## src/rtl/mem_port_arbiter_pkg.sv

```systemverilog
// Shared constants for the memory port arbiter: TX command headers,
// requester indices and a small strobe-routing helper.
package mem_port_arbiter_pkg;

   localparam int TX_CMD_BITS = 4;

   localparam logic [TX_CMD_BITS-1:0] TX_HEADER_READ_16  = 4'h1;
   localparam logic [TX_CMD_BITS-1:0] TX_HEADER_WRITE_16 = 4'h2;

   localparam logic REQ_PF = 1'b0;
   localparam logic REQ_SC = 1'b1;

   // Steer a single strobe onto the requester selected by sel; the other reads 0.
   function automatic logic [1:0] route(input logic sel, input logic strobe);
      return {sel & strobe, ~sel & strobe};
   endfunction

endpackage

```

## src/rtl/mem_port_arbiter_owner_tag_fifo.sv

```systemverilog
// Ordered queue of 1-bit owner tags, one per outstanding read reply.
// Circular buffer with pointers wrapping modulo DEPTH (DEPTH in 1..15).
module owner_tag_fifo #(
   parameter int DEPTH = 7
) (
   input  logic       clk,
   input  logic       reset,
   input  logic       push,
   input  logic       pop,
   input  logic       din,
   output logic       head,
   output logic [3:0] count,
   output logic       empty,
   output logic       full
);

   logic [15:0] mem_q;
   logic [3:0]  rd_q, wr_q, count_q;
   logic        do_push, do_pop;

   function automatic logic [3:0] wrap_inc(input logic [3:0] p);
      return (p == 4'(DEPTH - 1)) ? 4'd0 : p + 4'd1;
   endfunction

   assign empty = (count_q == 4'd0);
   assign full  = (count_q == 4'(DEPTH));
   assign count = count_q;
   assign head  = mem_q[rd_q];

   // Pops on an empty queue are ignored; a push into a full queue is only
   // taken when the same cycle frees a slot.
   assign do_pop  = pop & ~empty;
   assign do_push = push & (~full | do_pop);

   // Pointer, occupancy and storage update.
   always_ff @(posedge clk) begin
      if (reset) begin
         mem_q   <= '0;
         rd_q    <= '0;
         wr_q    <= '0;
         count_q <= '0;
      end else begin
         if (do_push) begin
            mem_q[wr_q] <= din;
            wr_q        <= wrap_inc(wr_q);
         end
         if (do_pop) rd_q <= wrap_inc(rd_q);
         if (do_push && !do_pop)      count_q <= count_q + 4'd1;
         else if (do_pop && !do_push) count_q <= count_q - 4'd1;
      end
   end

endmodule

```

## src/rtl/mem_port_arbiter.sv

```systemverilog
// Shares one serial memory_interface between the prefetcher (0) and the
// scheduler/decoder (1). The TX grant is held for a whole transaction and
// read replies are steered back to their issuer through an owner-tag queue.
module mem_port_arbiter
   import mem_port_arbiter_pkg::*;
#(
   parameter int                   IO_BITS         = 2,
   parameter int                   CMD_BITS        = TX_CMD_BITS,
   parameter logic [CMD_BITS-1:0]  READ_CMD        = TX_HEADER_READ_16,
   parameter int                   MAX_OUTSTANDING = 7
) (
   input  logic                  clk,
   input  logic                  reset,
   input  logic [1:0]            req_valid,
   input  logic [2*CMD_BITS-1:0] req_cmd,
   input  logic [2*IO_BITS-1:0]  req_data,
   input  logic [1:0]            req_reply_wanted,
   input  logic                  sc_reserve,
   output logic [1:0]            req_started,
   output logic [1:0]            req_tx_active,
   output logic [1:0]            req_data_next,
   output logic [1:0]            req_tx_done,
   output logic [1:0]            req_rx_started,
   output logic [1:0]            req_rx_active,
   output logic [1:0]            req_rx_sbs_valid,
   output logic [1:0]            req_rx_data_valid,
   output logic [1:0]            req_rx_done,
   output logic                  tx_grant,
   output logic                  tx_command_valid,
   output logic [CMD_BITS-1:0]   tx_command,
   output logic [IO_BITS-1:0]    tx_data,
   input  logic                  tx_command_started,
   input  logic                  tx_active,
   input  logic                  tx_data_next,
   input  logic                  tx_done,
   input  logic                  rx_started,
   input  logic                  rx_active,
   input  logic                  rx_sbs_valid,
   input  logic                  rx_data_valid,
   input  logic                  rx_done,
   output logic [3:0]            outstanding,
   output logic                  full,
   output logic                  rx_orphan
);

   logic grant_q, grant_d;
   logic orphan_q, orphan_d;
   logic sc_wants, grant;
   logic push, fifo_head, fifo_empty, fifo_full;

   assign sc_wants = req_valid[REQ_SC] | sc_reserve;

   // Between transactions the scheduler wins with zero latency; once the
   // channel is busy the registered owner is held until tx_active drops.
   assign grant   = tx_active ? grant_q : sc_wants;
   assign grant_d = tx_active ? grant_q : sc_wants;

   assign tx_grant         = grant;
   assign tx_command_valid = req_valid[grant] & ~fifo_full;
   assign tx_command       = grant ? req_cmd[2*CMD_BITS-1:CMD_BITS] : req_cmd[CMD_BITS-1:0];
   assign tx_data          = grant ? req_data[2*IO_BITS-1:IO_BITS]  : req_data[IO_BITS-1:0];

   assign req_started   = route(grant, tx_command_started);
   assign req_tx_active = route(grant, tx_active);
   assign req_data_next = route(grant, tx_data_next);
   assign req_tx_done   = route(grant, tx_done);

   // Only reads that the issuer wants answered occupy a queue slot.
   assign push = tx_command_started & (tx_command == READ_CMD) & req_reply_wanted[grant];

   owner_tag_fifo #(.DEPTH(MAX_OUTSTANDING)) u_tag_fifo (
      .clk   (clk),
      .reset (reset),
      .push  (push),
      .pop   (rx_done),
      .din   (grant),
      .head  (fifo_head),
      .count (outstanding),
      .empty (fifo_empty),
      .full  (fifo_full)
   );

   assign full = fifo_full;

   assign req_rx_started    = route(fifo_head, rx_started    & ~fifo_empty);
   assign req_rx_active     = route(fifo_head, rx_active     & ~fifo_empty);
   assign req_rx_sbs_valid  = route(fifo_head, rx_sbs_valid  & ~fifo_empty);
   assign req_rx_data_valid = route(fifo_head, rx_data_valid & ~fifo_empty);
   assign req_rx_done       = route(fifo_head, rx_done       & ~fifo_empty);

   // Sticky error: RX traffic with nobody waiting, or a tag dropped on overflow.
   always_comb begin
      orphan_d = orphan_q;
      if ((rx_started | rx_done) & fifo_empty)   orphan_d = 1'b1;
      if (push & fifo_full & ~rx_done)            orphan_d = 1'b1;
   end

   assign rx_orphan = orphan_q;

   // Grant and error flag registers.
   always_ff @(posedge clk) begin
      if (reset) begin
         grant_q  <= 1'b0;
         orphan_q <= 1'b0;
      end else begin
         grant_q  <= grant_d;
         orphan_q <= orphan_d;
      end
   end

endmodule

```

## config.mk

```make
export PLATFORM = asap7
export DESIGN_NAME = mem_port_arbiter
export DESIGN_NICKNAME = d
export VERILOG_FILES = /design/src/rtl/mem_port_arbiter_pkg.sv /design/src/rtl/mem_port_arbiter_owner_tag_fifo.sv /design/src/rtl/mem_port_arbiter.sv
export SDC_FILE = /design/constraint.sdc
export NUM_CORES = 1
export LEC_CHECK = 0
export ABC_AREA = 1
export BUFFER_PORTS_ARGS = -buffer_cell BUFx2_ASAP7_75t_R
export CAP_MARGIN = 20
export CORE_UTILIZATION = 45
export CORNER = BC
export CTS_CLUSTER_SIZE = 20
export DETAILED_ROUTE_END_ITERATION = 16
export MAX_ROUTING_LAYER = M5
export PLACE_DENSITY = 0.69
export SLEW_MARGIN = 20
export SYNTH_ARGS = -nofsm -noshare
export SYNTH_HDL_FRONTEND = slang
export SYNTH_SLANG_ARGS = --single-unit
```

## constraint.sdc

```tcl
# times in ps, capacitances in fF
create_clock -name clk -period 470 [get_ports clk]
set_clock_uncertainty 5 [all_clocks]
set_input_delay 47 -clock clk [delete_from_list [all_inputs] [get_ports clk]]
set_output_delay 47 -clock clk [all_outputs]
set_load 1 [all_outputs]
```

=== Word-level counts from Yosys, hierarchy flattened ===
Cells that the tools add are included.

* Flip-flop bits (word level): 30
* Latch bits: 0
* RAM bits: 0
* ROM bits: 0
* Bits of input ports: 28
* Output and inout bits: 32
* Word-level logic and storage cells: 82
* Memories: 0

* Add/subtract/negate cells: 4
* Multiply operators: 0
* Divide/modulo/power cells: 0
* Magnitude comparators: 4
* Eq/ne operators: 4
* Shift operators: 0
* Mux-type cells: 18
* Bitwise gates (word level): 38
* Reductions and logical operators: 8

{| class="wikitable"
|+ Operator list
! cell !! count
|-
| 1-bit bitwise AND || 30
|-
| 4-bit 2-to-1 mux || 5
|-
| 16-bit bitwise mux || 1
|-
| 4-bit by 1-bit adder with 4-bit output, second input constant || 3
|-
| 4-bit by 3-bit equality test with 1-bit output, second input constant || 3
|-
| 4-bit by 5-bit < comparator with 1-bit output, second input constant || 2
|-
| 1-bit 2-to-1 mux || 9
|-
| 1-bit NOT || 5
|-
| 1-bit binary-select mux with 4-bit select || 1
|-
| 1-bit demux with 4-bit select || 1
|-
| 4-bit by 1-bit equality test with 1-bit output, second input constant || 1
|-
| 4-bit by 1-bit >= comparator with 1-bit output, second input constant || 1
|-
| 4-bit zero test || 1
|-
| 2-bit nonzero test || 2
|-
| 4-bit by 1-bit subtractor with 4-bit output, second input constant || 1
|-
| 1-bit logical AND || 3
|-
| 1-bit OR || 3
|-
| 1-bit zero test || 2
|-
| 1-bit by 2-bit < comparator with 1-bit output, second input constant || 1
|-
| 2-bit 2-to-1 mux || 1
|}

=== Logic depth before layout (Yosys ltp) ===
Gate-level depths: netlist of the first run.

* Depth in word-level cells: 11
* Depth in mapped cells: 16

=== By module ===
From an unflattened synthesis of the first run, not the netlist that was laid out.

* Cell total of the unflattened synthesis: 287
* Area, all modules: 35.779 µm²

{| class="wikitable"
|+ Modules (own cells, without submodules)
! module !! times used !! cells each !! area an instance (µm²)
|-
| owner_tag_fifo || 1 || 215 || 28.402
|-
| mem_port_arbiter || 1 || 72 || 7.377
|}

=== Worst setup path before layout of the first run ===
OpenSTA, ideal clock, no wires.

* Path type: input to register
* From: in tx_active
* To: reg u_tag_fifo.count_q[2] (netlist: u_tag_fifo.count[2])
* Library setup time: 15.3 ps
* Data arrival time: 248.4 ps
* Required time: 449.7 ps
* Setup slack: 201.4 ps
* Stages on the path: 16
* Buffers on the path: 1
* Path through: INVx2 OAI21x1 BUFx6f NAND3x1 NAND2x1 NAND2x2 NOR2x2 NAND3x2 NOR2x2 INVx2 FAx1 INVx1 AO21x1 NAND2x1 AND2x2 NOR2x1

* Word-level cells in the longest chain between the ends: 9
* Elaborated cells on any way between the ends: 13
* Those cells by class: eq/ne (1); mux (5); bitwise (3); reduce/logical (4)

{| class="wikitable"
|+ RTL lines
! element !! line !! source
|-
| start, declared || mem_port_arbiter.sv:33 || <nowiki>input logic tx_active,</nowiki>
|-
| 1-bit 2-to-1 mux * || - ||
|-
| 4-bit 2-to-1 mux || mem_port_arbiter.sv:60 || <nowiki>assign tx_command = grant ? req_cmd[2*CMD_BITS-1:CMD_BITS] : req_cmd[CMD_BITS-1:0];</nowiki>
|-
| 4-bit by 1-bit equality test with 1-bit output || mem_port_arbiter.sv:69 || <nowiki>assign push = tx_command_started & (tx_command == READ_CMD) & req_reply_wanted[grant];</nowiki>
|-
| 1-bit bitwise AND || mem_port_arbiter.sv:69 ||
|-
| 1-bit bitwise AND * || mem_port_arbiter.sv:69 ||
|-
| 1-bit bitwise AND * || mem_port_arbiter_owner_tag_fifo.sv:33 || <nowiki>assign do_push = push & (~full | do_pop);</nowiki>
|-
| 1-bit zero test || mem_port_arbiter_owner_tag_fifo.sv:49 || <nowiki>else if (do_pop && !do_push) count_q <= count_q - 4'd1;</nowiki>
|-
| 1-bit logical AND || mem_port_arbiter_owner_tag_fifo.sv:49 ||
|-
| 2-bit nonzero test (no line) || - ||
|-
| end signal, assigned || mem_port_arbiter_owner_tag_fifo.sv:48 || <nowiki>if (do_push && !do_pop) count_q <= count_q + 4'd1;</nowiki>
|-
| end signal, assigned || mem_port_arbiter_owner_tag_fifo.sv:49 ||
|-
| end, declared || mem_port_arbiter_owner_tag_fifo.sv:18 || <nowiki>logic [3:0] rd_q, wr_q, count_q;</nowiki>
|}

Mark *: on every way between the ends. The rest lies on a longest branch, timed or not. The select of a mux whose other input is x is not followed.
A chain may end at the register's enable or synchronous reset.

=== Final worst setup path of the first run ===
* From: reg grant_q
* To: reg u_tag_fifo.count_q[2] (netlist: u_tag_fifo.count[2])

* Word-level cells in the longest chain between the ends: 9
* Elaborated cells on any way between the ends: 13
* Those cells by class: eq/ne (1); mux (5); bitwise (3); reduce/logical (4)

{| class="wikitable"
|+ RTL lines
! element !! line !! source
|-
| start, declared || mem_port_arbiter.sv:46 || <nowiki>logic grant_q, grant_d;</nowiki>
|-
| start signal, assigned || mem_port_arbiter.sv:106 || <nowiki>grant_q <= grant_d;</nowiki>
|-
| 1-bit 2-to-1 mux * || - ||
|-
| 4-bit 2-to-1 mux || mem_port_arbiter.sv:60 ||
|-
| 4-bit by 1-bit equality test with 1-bit output || mem_port_arbiter.sv:69 ||
|-
| 1-bit bitwise AND || mem_port_arbiter.sv:69 ||
|-
| 1-bit bitwise AND * || mem_port_arbiter.sv:69 ||
|-
| 1-bit bitwise AND * || mem_port_arbiter_owner_tag_fifo.sv:33 ||
|-
| 1-bit zero test || mem_port_arbiter_owner_tag_fifo.sv:49 ||
|-
| 1-bit logical AND || mem_port_arbiter_owner_tag_fifo.sv:49 ||
|-
| 2-bit nonzero test (no line) || - ||
|}

Marked as above.

==> results of run 1 <==
==> per-stage QoR <==
| step | hold slack, ps | worst slack [ps] | total power [mW] |
|---|---|---|---|
| final | 33.0 | 140 | 0.375 |
| after detailed placement | 39.4 | 103 | 0.300 |
| after global placement | 39.4 | 107 | 0.298 |
| after floorplan | 37.8 | 201 | 0.265 |
| after global routing | 32.9 | 127 | 0.389 |
| after CTS | 32.9 | 143 | 0.378 |
==> report_power, final <==
part	switching (mW)	internal, mW
Combinational	0.0918	0.0821
Sequential	0.0103	0.110
Clock	0.0366	0.0441
==> registers in the layout (all words and copies together), names as in the netlist <==
name	count
grant_q	1
u_tag_fifo.rd_q	4
u_tag_fifo.count	4
rx_orphan	1
u_tag_fifo.wr_q	4
u_tag_fifo.mem_q	16
==> metal layers <==
layer | share of wire [%] | wire length (um) | track usage, % | vias up
M7 | 0 | 0 | - | -
M6 | 0 | 0 | - | 0
M5 | 3.1 | 20 | 1.94 | 0
M4 | 6.9 | 45 | 2.44 | 22
M3 | 47 | 307 | 13.6 | 112
M2 | 43 | 280 | 16.3 | 1290
M1 | - | - | - | 1050
==> cells in the mapped netlist (all sizes together) (7+ instances only) <==
cell type | number | area share [%]
AND3 | 14 | 3.5
NAND2 | 26 | 7.7
OA21 | 7 | 2.0
AOI21 | 20 | 6.6
BUF | 11 | 3.8
AND2 | 16 | 4.1
AO21 | 22 | 5.5
INV | 56 | 7.2
DFFHQN | 30 | 25
NOR2 | 22 | 6.3
NAND3 | 22 | 11
OAI21 | 19 | 6.3
==> worst max-delay path: cells and delay by family, from the launching register on <==
| kind | cells | cell delay (ps) |
|---|---|---|
| AO/OA/AOI/OAI | 1 | 15 |
| flip-flops | 1 | 44 |
| AND/OR/NAND/NOR | 10 | 179 |
| adder cells (fa/ha/maj) | 1 | 14 |
| buffers and inverters | 4 | 52 |
==> kinds of logic after synthesis <==
family                     Yosys count  share of synthesized area (%)
xor gates and xnor gates             3                           1.40
AOI/OAI and AO/OA                   77                           23.8
buffers and inverters               67                           10.9
DFF                                 30                           24.7
and+or+nand+nor                    113                           38.5
adders and majority gates            1                          0.577
==> area by class of cell <==
class / instances / area (sq um)
flip-flops and latches: 30 / 8.75
repair buffers: 60 / 4.39
well taps: 64 / 1.87
inverters: 56 / 2.54
clock inverters: 1 / 0.0729
clock buffers: 7 / 0.831
multi-input cells: 194 / 22.8
fillers: 422 / 34.8
==> how the worst min path moves through the flow <==
| stage | start | endpoint | slack [ps] | depth (start not counted) |
|---|---|---|---|---|
| floorplan | u_tag_fifo.mem_q[3] | u_tag_fifo.mem_q[3] | 38 | 3 |
| global placement | u_tag_fifo.mem_q[8] | u_tag_fifo.mem_q[8] | 39 | 3 |
| global route | reset | u_tag_fifo.mem_q[1] | 33 | 2 |
| detailed placement | u_tag_fifo.mem_q[8] | u_tag_fifo.mem_q[8] | 39 | 3 |
| finish | reset | u_tag_fifo.mem_q[3] | 33 | 2 |
| CTS | reset | u_tag_fifo.mem_q[8] | 33 | 2 |
==> flow_metrics.env, run 1 <==
export IMPL_startpoint="grant_q"
export IMPL_cts_root_buf="BUFx2"
export IMPL_hold_viol=0
export IMPL_cts_tree="done"
export IMPL_r2r_worst_path_cells=16
export IMPL_place_gp_congestion=0.593
export IMPL_grt_max_degree=19
export IMPL_synth_ff_type="DFFHQNx1"
export IMPL_fp_row_count=32
export IMPL_core_sq_um=76.0
export IMPL_route_detailed_drc=0
export IMPL_gr_total_overflow=0
export IMPL_worstPathCellList="INVx2, NAND2x2, NAND2x2, INVx3, NAND2x2, NAND2x2, NOR2x2, NAND3x2, NOR2x2, INVx2, FAx1, INVx1, AO21x1, NAND2x1, AND2x2, NOR2x1"
export IMPL_synth_warnings=1
export IMPL_cts_max_level=2
export IMPL_ant_nets=0
export IMPL_cp_arrival_ps=354
export IMPL_syn2layout_area_growth_pct=16.5
export IMPL_slew_violations=0
export IMPL_min_period_ps=330
export IMPL_die_x_um=10.9
export IMPL_async_flop_share_pct=0
export IMPL_cts_sinks=30
export IMPL_fin_area_sq_um=41.2
export IMPL_instances_no_fill=412
export IMPL_cp_max_fo=12
export IMPL_ios=60
export IMPL_routedWlPerCell_um=1.58
export IMPL_syn_nets=320
export IMPL_slowest_stage="DFFHQNx1"
export IMPL_start_util_pct=46.5
export IMPL_timing_rr_start="grant_q"
export IMPL_setup_viol=0
export IMPL_postSynthAreaPerCell_sq_um=0.122
export IMPL_r2r_end="u_tag_fifo.count[2]"
export IMPL_die_area_sq_um=118
export IMPL_cts_path_max_buffers=2
export IMPL_syn_instance_count=291
export IMPL_hold_class="in -> reg"
export IMPL_cts_setup_buffers=0
export IMPL_first_pass_iters=2
export IMPL_worst_slew_pin_slew_ps=106
export IMPL_dieHeight_um=10.9
export IMPL_fmax_mhz=3030
export IMPL_post_dp_cell_area_sq_um=40.3
export IMPL_place_inst=404
export IMPL_grt_pass1_vias=2493
export IMPL_power_density_nw_per_um2=9110
export IMPL_ctsHoldBuffers=0
export IMPL_grt_setup_unrepaired="no"
export IMPL_cp_endpoint="u_tag_fifo.count[2]"
export IMPL_dpl_hpwl_um=546
export IMPL_worst_path_largest_cell_delay_ps=45
export IMPL_required_ps=493
export IMPL_synth_ff_latch_count=30
export IMPL_utilization_pct=54.2
export IMPL_via_count=2474
export IMPL_period_share_pct=70.3
export IMPL_crit_path_end_kind="register"
export IMPL_setup_tns_ps=0
export IMPL_critPathLaunchType="register"
export IMPL_portBuffers=59
export IMPL_wl_um=653
export IMPL_max_cap_violations=0
export IMPL_final_layout_size_suffix_gt1_share_pct=35.9
export IMPL_grt_total_usage_pct=9.16
export IMPL_clock_latency_ps=38
export IMPL_r2r_slack_ps=140
export IMPL_seq_area_frac_synth_pct=24.7
export IMPL_clk_pin_slew_ps=24
export IMPL_viasPerCell=6.00
export IMPL_fin_nets=376
export IMPL_p_leak_nw=25.1
export IMPL_grt_pass1_wl_um=1120
export IMPL_final_cell_mix="64 x BUFx2, 51 x INVx1, 30 x DFFHQNx1, 21 x AO21x1, 20 x AOI21x1"
export IMPL_post_cts_resize_count=0
export IMPL_ys_types=34
export IMPL_cts_buffers=5
export IMPL_synth_area_sq_um=35.4
export IMPL_outcome="finished clean"
export IMPL_slew_headroom_pct=67.0
export IMPL_num_antenna_cells=0
export IMPL_worstSetupPathType="reg -> reg"
export IMPL_cpMostUsedCell="NAND2x2"
export IMPL_irDropWorstVdd_v=0.00211
export IMPL_drtIter0Drc=48
export IMPL_final_common_cell="BUFx2"
(Power assumes the default switching activity.)
==> inputs of run 2 (changes only) <==
- PLACE_DENSITY: 0.69 -> 0.72
- clock period: 470 -> 270 ps (I/O delays scaled with it)
==> run 2 against run 1 <==
Clock power grew 54%. Sequential share of layout area shrank 0.80 points. Register-to-register slack lost 130 ps. Critical endpoint is now req_rx_started[0]. Via count grew 3.0%. Largest cell class unchanged. Flip-flop and latch count is the same. Non-clock buffer count grew 17. Worst hold slack lost 19 ps. Clock-buffer cell count grew 1. Cell area grew 4.2%. Total power grew 78%. Global-route usage grew 0.19 points.
==> flow_metrics.env, run 2 (synthesis gave the netlist of run 1 again) <==
export IMPL_grt_pass1_wl_um=1140
export IMPL_final_common_cell="BUFx2"
export IMPL_hold_viol=0
export IMPL_clock_latency_ps=37
export IMPL_cts_sinks=30
export IMPL_slew_violations=0
export IMPL_cts_root_buf="BUFx2"
export IMPL_final_cell_mix="65 x BUFx2, 48 x INVx1, 28 x DFFHQNx1, 21 x AO21x1, 20 x AOI21x1"
export IMPL_dieHeight_um=10.9
export IMPL_via_count=2549
export IMPL_die_area_sq_um=118
export IMPL_slew_headroom_pct=73.9
export IMPL_holdWs_ps=14.0
export IMPL_gr_total_overflow=0
export IMPL_place_gp_congestion=0.557
export IMPL_crit_path_end_kind="primary output"
export IMPL_cp_max_fo=6
export IMPL_irDropWorstVdd_v=0.00412
export IMPL_instances_no_fill=429
export IMPL_cp_arrival_ps=229
export IMPL_preCtsSetupSlack_ps=-1.13
export IMPL_cts_tree="done"
export IMPL_slowest_stage="DFFHQNx2"
export IMPL_top_register="u_tag_fifo.mem_q"
export IMPL_grt_pass1_vias=2561
export IMPL_viasPerCell=5.94
export IMPL_grt_max_degree=19
export IMPL_grt_setup_unrepaired="no"
export IMPL_worst_slew_pin_slew_ps=83.6
export IMPL_min_period_ps=261
export IMPL_cts_max_level=2
export IMPL_worstPathCellList="INVx2, BUFx3, AO21x1, AND3x1, OA21x2, INVx2, NAND2x2, AND3x1, BUFx2"
export IMPL_clk_pin_slew_ps=22
export IMPL_setup_tns_ps=0
export IMPL_hold_class="in -> reg"
export IMPL_fmax_mhz=3830
export IMPL_wl_um=661
export IMPL_post_route_worst_setup_slack_ps=9.14
export IMPL_critPathLaunchType="register"
export IMPL_power_total_uw=669
export IMPL_fin_area_sq_um=43.0
export IMPL_drtIter0Drc=43
export IMPL_period_share_pct=96.6
export IMPL_outcome="finished clean"
export IMPL_num_antenna_cells=0
export IMPL_route_detailed_drc=0
export IMPL_fp_row_count=32
export IMPL_utilization_pct=56.5
export IMPL_worst_path_largest_cell_delay_ps=52
export IMPL_final_layout_size_suffix_gt1_share_pct=40.8
export IMPL_portBuffers=59
export IMPL_die_x_um=10.9
export IMPL_largest_register_ffs=16
export IMPL_setup_viol=0
export IMPL_worstSetupPathType="reg -> out"
export IMPL_ant_nets=0
export IMPL_routedWlPerCell_um=1.54
export IMPL_ios=60
export IMPL_place_inst=412
export IMPL_first_pass_iters=3
export IMPL_cts_buffers=5
export IMPL_required_ps=238
export IMPL_power_density_nw_per_um2=15600
export IMPL_fillers=448
export IMPL_post_dp_cell_area_sq_um=41.1
export IMPL_syn2layout_area_growth_pct=21.4
export IMPL_dpl_hpwl_um=552
export IMPL_cts_path_max_buffers=2
export IMPL_p_leak_nw=27.5
export IMPL_start_util_pct=46.5
export IMPL_max_cap_violations=0
export IMPL_fin_nets=393
export IMPL_grt_total_usage_pct=9.34
export IMPL_core_sq_um=76.0
## run 2: worst paths after layout
| path | slack [ps] | depth (start not counted) | to | start |
|---|---|---|---|---|
| worst max-delay path | 9 | 9 | req_rx_started[0] | u_tag_fifo.rd_q[0] |
| worst min-delay path | 14 | 2 | u_tag_fifo.mem_q[11] | reset |
| worst max register to register | 13 | 16 | u_tag_fifo.count[2] | grant_q |
| worst min register to register | 39 | 3 | u_tag_fifo.mem_q[1] | u_tag_fifo.mem_q[1] |
## run 2: worst max-delay path: cells and delay by family, from the launching register on
| family | cells | cell delay (ps) |
|---|---|---|
| flops | 1 | 52 |
| compound gates | 2 | 31 |
| simple gates | 3 | 53 |
| buf+inv | 4 | 53 |
## run 2: metal layers
| layer | track usage, % | up-vias | wire length [um] |
|---|---|---|---|
| M7 | - | - | 0 |
| M6 | - | 0 | 0 |
| M5 | 2.26 | 0 | 27 |
| M4 | 1.87 | 36 | 30 |
| M3 | 14.7 | 99 | 321 |
| M2 | 16.0 | 1331 | 282 |
| M1 | - | 1083 | - |
## run 2: repair_timing
action                     in CTS  in global routing
gates resized for setup         3                  9
setup buffers                   4                  5
pin swaps                       2                  5
setup endpoints to repair       6                  6
hold buffers                    0                  0
## run 2: where the power goes
| part | switching [mW] | total, mW | internal (mW) |
|---|---|---|---|
| Combinational | 0.173 | 0.339 | 0.165 |
| Sequential | 0.0129 | 0.206 | 0.193 |
| Clock | 0.0608 | 0.124 | 0.0633 |
## run 2: layout make-up
cell class / instances / area (sq um) / share of cell area, %
Sequential cell: 30 / 8.78 / 20.4
Multi-Input combinational cell: 194 / 22.9 / 53.3
Timing Repair Buffer: 77 / 6.05 / 14.1
Inverter: 56 / 2.60 / 6.04
Tap cell: 64 / 1.87 / 4.34
Clock buffer: 8 / 0.787 / 1.83
==> inputs of run 3 (changes only) <==
- REMOVE_ABC_BUFFERS: not set -> 1
==> run 3 against run 2 <==
Total power down 3.7%. Sequential power is essentially flat. Routed wire length up 5.7%. Critical endpoint is now req_rx_data_valid[0]. Flip-flop and latch count unchanged. Clock-buffer cell count fell by 2. Fmax grew 0.23%. Global-route usage is 0.42 points higher. Sequential share of layout area grew 0.10 points. First-iteration DRC count down 30%. Cell area decreased by 0.51%. Highest routed layer unchanged. Combinational power is essentially flat. Largest power group unchanged.
==> flow_metrics.env, run 3 (synthesis gave the netlist of run 1 again) <==
export IMPL_outcome="finished clean"
export IMPL_hold_viol=0
export IMPL_p_leak_nw=27.1
export IMPL_viasPerCell=6.04
export IMPL_core_sq_um=76.0
export IMPL_cts_tree="done"
export IMPL_cts_sinks=30
export IMPL_start_util_pct=46.5
export IMPL_fp_row_count=32
export IMPL_power_total_uw=644
export IMPL_routedWlPerCell_um=1.63
export IMPL_grt_pass1_vias=2617
export IMPL_portBuffers=59
export IMPL_r2r_worst_path_cells=15
export IMPL_syn2layout_area_growth_pct=20.8
export IMPL_num_antenna_cells=0
export IMPL_top_register="u_tag_fifo.mem_q"
export IMPL_place_inst=414
export IMPL_cp_arrival_ps=228
export IMPL_worstSetupPathType="reg -> out"
export IMPL_crit_path_end_kind="primary output"
export IMPL_first_pass_iters=3
export IMPL_setup_viol=0
export IMPL_ios=60
export IMPL_cts_root_buf="BUFx2"
export IMPL_min_period_ps=260
export IMPL_required_ps=238
export IMPL_dieHeight_um=10.9
export IMPL_clock_latency_ps=37
export IMPL_r2r_slack_ps=12
export IMPL_hp_start="reset"
export IMPL_cp_max_fo=6
export IMPL_grt_total_usage_pct=9.77
export IMPL_critPathLaunchType="register"
export IMPL_grt_pass1_wl_um=1180
export IMPL_die_x_um=10.9
export IMPL_instances_no_fill=429
export IMPL_final_cell_mix="64 x BUFx2, 49 x INVx1, 28 x DFFHQNx1, 21 x AO21x1, 20 x AOI21x1"
export IMPL_r2r_end="u_tag_fifo.count[2]"
export IMPL_final_layout_size_suffix_gt1_share_pct=40.5
export IMPL_route_detailed_drc=0
export IMPL_period_share_pct=96.4
export IMPL_cts_path_max_buffers=2
export IMPL_gr_total_overflow=0
export IMPL_cts_max_level=2
export IMPL_final_common_cell="BUFx2"
export IMPL_fmax_mhz=3840
export IMPL_utilization_pct=56.2
export IMPL_largest_register_ffs=16
export IMPL_timing_rr_start="grant_q"
export IMPL_clk_pin_slew_ps=22
export IMPL_dpl_hpwl_um=584
export IMPL_whs_path_depth=2
export IMPL_slew_violations=0
export IMPL_wl_um=699
export IMPL_drtIter0Drc=30
export IMPL_fin_nets=394
export IMPL_power_density_nw_per_um2=15100
export IMPL_place_gp_congestion=0.575
export IMPL_hold_class="in -> reg"
export IMPL_die_area_sq_um=118
export IMPL_ant_nets=0
export IMPL_max_cap_violations=0
export IMPL_via_count=2590
export IMPL_cts_buffers=5
export IMPL_slew_headroom_pct=75.3
export IMPL_grt_max_degree=19
export IMPL_hold_end="u_tag_fifo.mem_q[8]"
export IMPL_irDropWorstVdd_v=0.00365
export IMPL_worst_slew_pin_slew_ps=78.9
run 3: where the power goes:
group          total, mW  leakage (nW)  switching [mW]  internal [mW]
clock network     0.0961         0.353          0.0603         0.0358
registers          0.206          5.01          0.0127          0.193
logic              0.342          21.8           0.176          0.166
total              0.644          27.1           0.249          0.395
run 3: timing repair:
action / 4_1_cts / 5_1_grt
pin swaps: 2 / 7
setup endpoints to repair: 6 / 6
endpoints found under the hold margin: 0 / 0
gates cloned: 0 / 0
hold buffers: 0 / 0
setup buffers: 5 / 3
gates resized for setup: 5 / 2
run 3: worst max-delay path by stage:
stage,start,end,depth (start not counted)
after floorplan,sc_reserve,u_tag_fifo.count[2],15
after global placement,tx_active,u_tag_fifo.count[2],17
after detailed placement,tx_active,u_tag_fifo.count[2],17
after CTS,u_tag_fifo.rd_q[0],req_rx_data_valid[0],9
after global routing,grant_q,u_tag_fifo.count[2],16
final,u_tag_fifo.rd_q[0],req_rx_data_valid[0],9
run 3: cell type report:
cell class | count | area [sq um]
inverter | 56 | 2.58
multi-input combinational | 194 | 22.9
clock inverter | 1 | 0.0729
timing repair buffer | 78 | 6.08
fill | 449 | 33.3
clock buffer | 6 | 0.481
tap | 64 | 1.87
sequential | 30 | 8.78
run 3: worst max-delay path, cell delays in order (launching register included):
cell and delay, ps:
DFFHQNx2 51, NOR2x1 13, INVx1 14, OA21x2 19, AND3x1 18, OA21x2 17, INVx2 10, NAND2x2 14
AND3x1 20, BUFx2 14
run 3: metrics by stage:
step | TNS (ps) | area [sq um] | setup WS (ps) | hold WS, ps
floorplan | -338 | 34.0 | -73.2 | 16.7
global route | -0.0657 | 42.7 | -0.0657 | 12.1
global placement | 0 | 41.3 | 4.89 | 39.0
finish | 0 | 42.7 | 9.74 | 10.9
CTS | 0 | 42.4 | 1.12 | 12.2
detailed placement | -0.925 | 41.3 | -0.925 | 39.4
run 3: metal layers:
metal	vias up	global-route usage [%]	share of wire, %	wire length [um]
M2	1340	15.1	37	261
M6	0	-	0	0
M3	118	16.6	52	366
M7	-	-	0	0
M1	1087	-	-	-
M4	45	2.07	5.3	37
M5	0	2.50	4.7	33
